## src/rtl/svi_rr_arbiter.sv

```systemverilog
// svi_rr_arbiter: two-producer round-robin owner of the shared y bus, with the en capture strobe.
// An owner is forced to yield after HOLD_MAX beats, but only when the other side is waiting.
module svi_rr_arbiter #(
    parameter int WIDTH    = 8,
    parameter int HOLD_MAX = 4
) (
    input  logic             i_clk,
    input  logic             i_arst,
    input  logic [1:0]       i_req,
    input  logic [WIDTH-1:0] i_data_a,
    input  logic [WIDTH-1:0] i_data_b,
    input  logic             i_busy,
    output logic [1:0]       o_gnt,
    output logic [WIDTH-1:0] o_y,
    output logic             o_en
);
    localparam int CW = $clog2(HOLD_MAX + 1);

    // State encoding doubles as the one-hot grant.
    typedef enum logic [1:0] {IDLE = 2'b00, OWN_A = 2'b01, OWN_B = 2'b10} state_t;

    state_t           state_q, state_d;
    logic [CW-1:0]    cnt_q, cnt_d;
    logic             last_q, last_d;
    logic [WIDTH-1:0] y_q, y_d;
    logic             en_q, en_d;
    logic             owning, own, mine, other, at_max, rel, beat;

    assign owning = state_q != IDLE;
    assign own    = state_q == OWN_B;
    assign mine   = i_req[own];
    assign other  = i_req[~own];
    assign at_max = cnt_q == CW'(HOLD_MAX);
    assign rel    = owning && (!mine || (at_max && other));
    // A releasing cycle never carries a beat, including the forced rotation.
    assign beat   = owning && mine && !i_busy && !rel;

    always_ff @(posedge i_clk or posedge i_arst) begin
        if (i_arst) begin
            state_q <= IDLE;
            cnt_q   <= '0;
            last_q  <= 1'b1;
            y_q     <= '0;
            en_q    <= 1'b0;
        end else begin
            state_q <= state_d;
            cnt_q   <= cnt_d;
            last_q  <= last_d;
            y_q     <= y_d;
            en_q    <= en_d;
        end
    end

    always_comb begin
        state_d = !owning ? ((i_req == 2'b11) ? (last_q ? OWN_A : OWN_B) :
                             i_req[0] ? OWN_A : i_req[1] ? OWN_B : IDLE) :
                  rel ? (other ? (own ? OWN_A : OWN_B) : IDLE) : state_q;
        last_d  = rel ? own : last_q;
        cnt_d   = rel ? '0 : (beat && !at_max) ? cnt_q + CW'(1) : cnt_q;
    end

    always_comb begin
        y_d   = beat ? (own ? i_data_b : i_data_a) : y_q;
        en_d  = beat;
        o_gnt = state_q;
        o_y   = y_q;
        o_en  = en_q;
    end
endmodule

```

## config.mk

```make
export PLATFORM = asap7
export DESIGN_NAME = svi_rr_arbiter
export DESIGN_NICKNAME = d
export VERILOG_FILES = /design/src/rtl/svi_rr_arbiter.sv
export SDC_FILE = /design/constraint.sdc
export NUM_CORES = 1
export LEC_CHECK = 0
export ABC_CLOCK_PERIOD_IN_PS = 240
export BUFFER_PORTS_ARGS = -buffer_cell BUFx2_ASAP7_75t_R
export CORE_ASPECT_RATIO = 2
export CORE_MARGIN = 1
export CORE_UTILIZATION = 34
export CORNER = BC
export CTS_CLUSTER_DIAMETER = 20
export CTS_CLUSTER_SIZE = 25
export DETAILED_ROUTE_END_ITERATION = 12
export HOLD_SLACK_MARGIN = 6.0
export PLACE_DENSITY = 0.61
export SYNTH_ARGS = -nofsm -noshare
export SYNTH_HDL_FRONTEND = slang
export SYNTH_SLANG_ARGS = --single-unit
```

## constraint.sdc

```tcl
# times in ps, capacitances in fF
create_clock -name i_clk -period 240 [get_ports i_clk]
set_input_delay 12 -clock i_clk [delete_from_list [all_inputs] [get_ports i_clk]]
set_output_delay 12 -clock i_clk [all_outputs]
set_load 10 [all_outputs]
```

Word level (Yosys, flattened, before mapping)
Index checks and enable logic that the tools add are counted.
- flip-flop bits (word level): 15
- input port bits: 21
- output and inout port bits: 11
- logic and storage cells: 41
- $add $sub $neg: 1
- magnitude comparators: 2
- equality and inequality tests: 4
- multiplexer cells: 15
- bitwise gates (word level): 1
- reduce and logical (&&, ||, !) cells: 13
- operators with widths (kind ; number):
    $mux 2 ; 8
    $mux 8 ; 1
    $logic_and 1x1->1 ; 6
    $mux 3 ; 2
    $eq 2x2->1 const B ; 2
    $logic_not 1->1 ; 4
    $lt 1x2->1 const B ; 2
    $mux 1 ; 4
    $reduce_bool 2->1 ; 2
    $add 3x1->3 const B ; 1
    $eq 3x3->1 const B ; 1
    $ne 2x1->1 const B ; 1
    $logic_or 1x1->1 ; 1
    $not 1->1 ; 1

Longest topological paths before layout
- depth after elaboration: 12
- gate-level depth with buffers: 7
- gate-level depth less buffers: 5

Worst setup path after synthesis
No wires, ideal clock.
- path type: register to register
- start: register cnt_q[2]
- end: register cnt_q[0]
- setup time: 14.9 ps
- arrival: 160.4 ps
- required time: 225.1 ps
- path slack: 64.7 ps
- cell stages (with the launch flop): 8
- path buffers: 2
- clock period less this slack: 175.3 ps
- path through: DFFASRHQNx1 -> BUFx6f -> INVx3 -> AND4x1 -> OA33x2 -> BUFx6f -> OAI21x1 -> AND4x2
- longest elaborated chain between the ends: 8
- elaborated cells on any way between the ends: 10
- classes of those cells: 1 x eq/ne; 1 x mux; 8 x reduce/logical
- ends and longest elaborated chain (what ; RTL line ; RTL):
    start, declared ; 23 ; logic [CW-1:0] cnt_q, cnt_d;
    start signal, assigned ; 47 ; cnt_q <= cnt_d;
    $eq 3x3->1 * ; 33 ; assign at_max = cnt_q == CW'(HOLD_MAX);
    $logic_and 1x1->1 ; 34 ; assign rel = owning && (!mine || (at_max && other));
    $logic_or 1x1->1 ; 34 ;
    $logic_and 1x1->1 ; 34 ;
    $logic_not 1->1 ; 36 ; assign beat = owning && mine && !i_busy && !rel;
    $logic_and 1x1->1 ; 36 ;
    $logic_and 1x1->1 ; 59 ; cnt_d = rel ? '0 : (beat && !at_max) ? cnt_q + CW'(1) : cnt_q;
    $reduce_bool 2->1 (no line) ; -- ;
Mark *: on every way between the ends. The rest lies on a longest branch, timed or not.
A chain may end at the register's enable or synchronous reset.

Worst setup path after layout
Same ends and word-level chain as after synthesis.

==> flow_metrics.tcl <==
set metrics [dict create \
    outcome "finished, final reports clean" \
    crit_type "register to register" \
    reg2reg_from "cnt_q[2]$_DFFE_PP0P_" \
    die_h_um 11.0 \
    start_util_pct 34.7 \
    nNetsFinal 173 \
    port_buffers 31 \
    hpwl_um 249 \
    ys_ff_latch 15 \
    worstPathMaxFanout 14 \
    drv_cap 0 \
    cts_sinks 15 \
    hp-class "input port to register" \
    hold_viol 0 \
    path_buf_inv 1 \
    cts_setup_buffers 0 \
    grt_max_degree 16 \
    multi_input_area_um2 6.58 \
    dp_slack_ps 45.3 \
    insertion_delay_ps 33 \
    cp_slowest_cell "DFFASRHQNx1" \
    post-route-period-util_pct 83.3 \
    synth_seq_area_share_pct 41.0 \
    fillers 236 \
    cts_resized 0 \
    holdPathEnd "o_en$_DFF_PP0_" \
    power_density_mw_per_mm2 21500 \
    place_area_um2 18.1 \
    fmax_ghz 5.00 \
    route.vias.total 1132 \
    worst_slack_ps 40.1 \
    slew_headroom_pct 69.8 \
    slowest_delay_ps 64 \
    drc 0 \
    ioPinCount 32 \
    detail_route.first_pass.iterations 2 \
    endpoint_kind "register" \
    fin_crit_ps 200 \
    core.rowCount 33 \
    min-delay-start "i_busy" \
    grt_overflow_total 0 \
    antenna_cells 0 \
    fin_skew_ps 2.25 \
    hold_depth 2 \
    pwr-share-comb_pct 48.6 \
    final_design_area_no_fill_um2 18.8 \
    netSwitchingPower_mw 0.174 \
    cts_buffers 3 \
    whs_ps 7.01 \
    path_cells "INVx3 > AND4x1 > OA33x2 > OR3x4 > AND4x2" \
    viasPerCell 5.22 \
    final_max_slew_viol_count 0 \
    die_area_um2 71.9 \
    core_um2 39.9 \
    setup_viol 0 \
    critPathTopFamily "simple AND/OR/NAND/NOR gates" \
    synth_cells 104 \
    grtUsageTotal_pct 5.63 \
    grt_pass1_wl_um 509 \
    leakage_nw 8.63 \
    seq_power_share_pct 31.9 \
    syn_to_final_growth_pct 35.6 \
    ant_nets 0 \
    crit_path_start_kind "register" \
    sw_frac_of_total_pct 43.1 \
    avgSynthCellArea_um2 0.133 \
    r2r_slack_ps 40 \
    rr_worst_depth 5 \
    chipWidth_um 6.52 \
    drive_above_1_share_pct 44.4 \
    required_ps 260 \
    place.gp.congestion 0.474 \
    grt_setup_unrepaired "no" \
    cts_tree "built" \
    max-clock-path-buffers 2 \
    tns_ps 0 \
    internal_power_mw 0.230 \
    root_buffer "BUFx2" \
    cp.arrival_ps 220 \
    synth.distinct_cells 27 \
    peakVddDrop_mv 6.45 \
    reg2reg_to "cnt_q[0]$_DFFE_PP0P_" \
    wl_per_cell_um 1.41 \
    drt-total-wl_um 307 \
    register_area_um2 5.69 \
    drt_iter0_drc 37 \
    syn-cell-area_um2 13.9 \
    p_clk_share_pct 19.5 \
    cts.htree.levels 1 \
    yosysWarnings 1 \
    grt_pass1_vias 1205 \
    clkSlewWorstSetupHoldPaths_ps 22 \
    tightest_slew_ps 96.7 \
]
==> layer usage <==
metal  global-route usage [%]  wire, um
M2                       8.59        87
M6                          0         0
M5                       3.31        22
M4                       1.47        19
M3                       13.5       177
M7                          0         0
==> cells in the mapped netlist <==
library cell	instances	share of area [%]
AND2x2	7	4.4
AND3x1	10	6.3
AND4x1	2	1.5
AND4x2	1	0.84
AO21x1	1	0.63
AO22x1	2	1.9
AOI21x1	1	0.84
BUFx2	4	2.1
BUFx3	1	0.63
BUFx4f	1	0.84
BUFx6f	2	2.1
DFFASRHQNx1	15	41
INVx1	16	5.0
INVx3	1	0.53
NAND2x1	3	1.9
NOR2x1	3	1.9
NOR2x2	1	1.1
OA21x2	11	8.1
OA22x2	1	1.1
OA31x2	2	3.2
OA33x2	1	1.1
OAI21x1	3	2.5
OAI22x1	1	1.1
OR3x1	5	3.2
OR3x4	1	0.95
OR4x1	7	5.2
TIEHIx1	1	0.32
==> cells in the final DEF (no fill, tap or decap), drive strengths merged <==
| master | n |
|---|---|
| OA21 | 11 |
| DFFASRHQN | 15 |
| OR4 | 7 |
| TIEHI | 15 |
| OA22 | 1 |
| AO22 | 2 |
| OA33 | 1 |
| AND4 | 3 |
| OA31 | 2 |
| INV | 17 |
| BUF | 41 |
| NAND2 | 3 |
| OAI22 | 1 |
| AND3 | 10 |
| AOI21 | 1 |
| AND2 | 7 |
| NOR2 | 4 |
| OAI21 | 3 |
| OR3 | 6 |
| AO21 | 1 |
==> worst reg2reg max path, delay by kind of cell (launching register included) <==
family	cells	stage delay [ps]
AO/OA/AOI/OAI	1	39
buffers and inverters	1	11
flip-flops	1	64
AND/OR/NAND/NOR	3	73
==> worst max path at each step <==
stage,startpoint,to,slack (ps),cells past startpoint
after floorplan,cnt_q[2]$_DFFE_PP0P_,cnt_q[0]$_DFFE_PP0P_,65,7
final,cnt_q[2]$_DFFE_PP0P_,cnt_q[0]$_DFFE_PP0P_,40,5
after CTS,cnt_q[2]$_DFFE_PP0P_,cnt_q[0]$_DFFE_PP0P_,41,5
after detailed placement,cnt_q[2]$_DFFE_PP0P_,cnt_q[0]$_DFFE_PP0P_,45,5
after global placement,cnt_q[2]$_DFFE_PP0P_,cnt_q[0]$_DFFE_PP0P_,48,5
after global routing,cnt_q[2]$_DFFE_PP0P_,cnt_q[0]$_DFFE_PP0P_,37,5
==> power by group through the flow <==
stage	registers, mW	clock network (mW)	logic [mW]
2_1_floorplan	0.126	0	0.164
3_3_place_gp	0.131	0	0.194
3_5_place_dp	0.132	0	0.196
4_1_cts	0.129	0.0787	0.197
5_1_grt	0.130	0.0821	0.203
6_report	0.129	0.0786	0.196
==> registers in the layout, indices dropped and copies added (netlist names) <==
signal,flops
cnt_q,3
o_en,1
o_y,8
o_gnt,2
last_q,1
==> area by class of cell <==
| class | count | area share [%] |
|---|---|---|
| multi-input combinational | 63 | 35.0 |
| sequential | 15 | 30.2 |
| timing repair buffer | 37 | 14.6 |
| tap | 66 | 10.2 |
| inverter | 17 | 4.11 |
| tie | 15 | 3.49 |
| clock buffer | 4 | 2.40 |
==> through the flow <==
| step | util [%] | power, mW | instances |
|---|---|---|---|
| after detailed placement | 45.4 | 0.327 | 210 |
| after CTS | 47.1 | 0.405 | 217 |
| after global placement | 45.4 | 0.325 | 210 |
| after floorplan | - | 0.291 | 118 |
| after global routing | 47.1 | 0.416 | 217 |
| final | 47.1 | 0.404 | 217 |
==> cells by family (layout without fill, tap and decap cells) <==
kind of cell	count (synthesis)	count (layout)	synth area share, %
buffers and inverters	25	58	11.3
DFF	15	15	41.0
other	1	15	0.315
AOI/OAI and AO/OA	23	23	20.3
and+or+nand+nor	40	40	27.1
==> timing repair <==
item	4_1_cts	5_1_grt
endpoints found under the hold margin	17	0
setup endpoints to repair	0	0
hold buffers	3	0
Power figures use the tool's default switching activity.
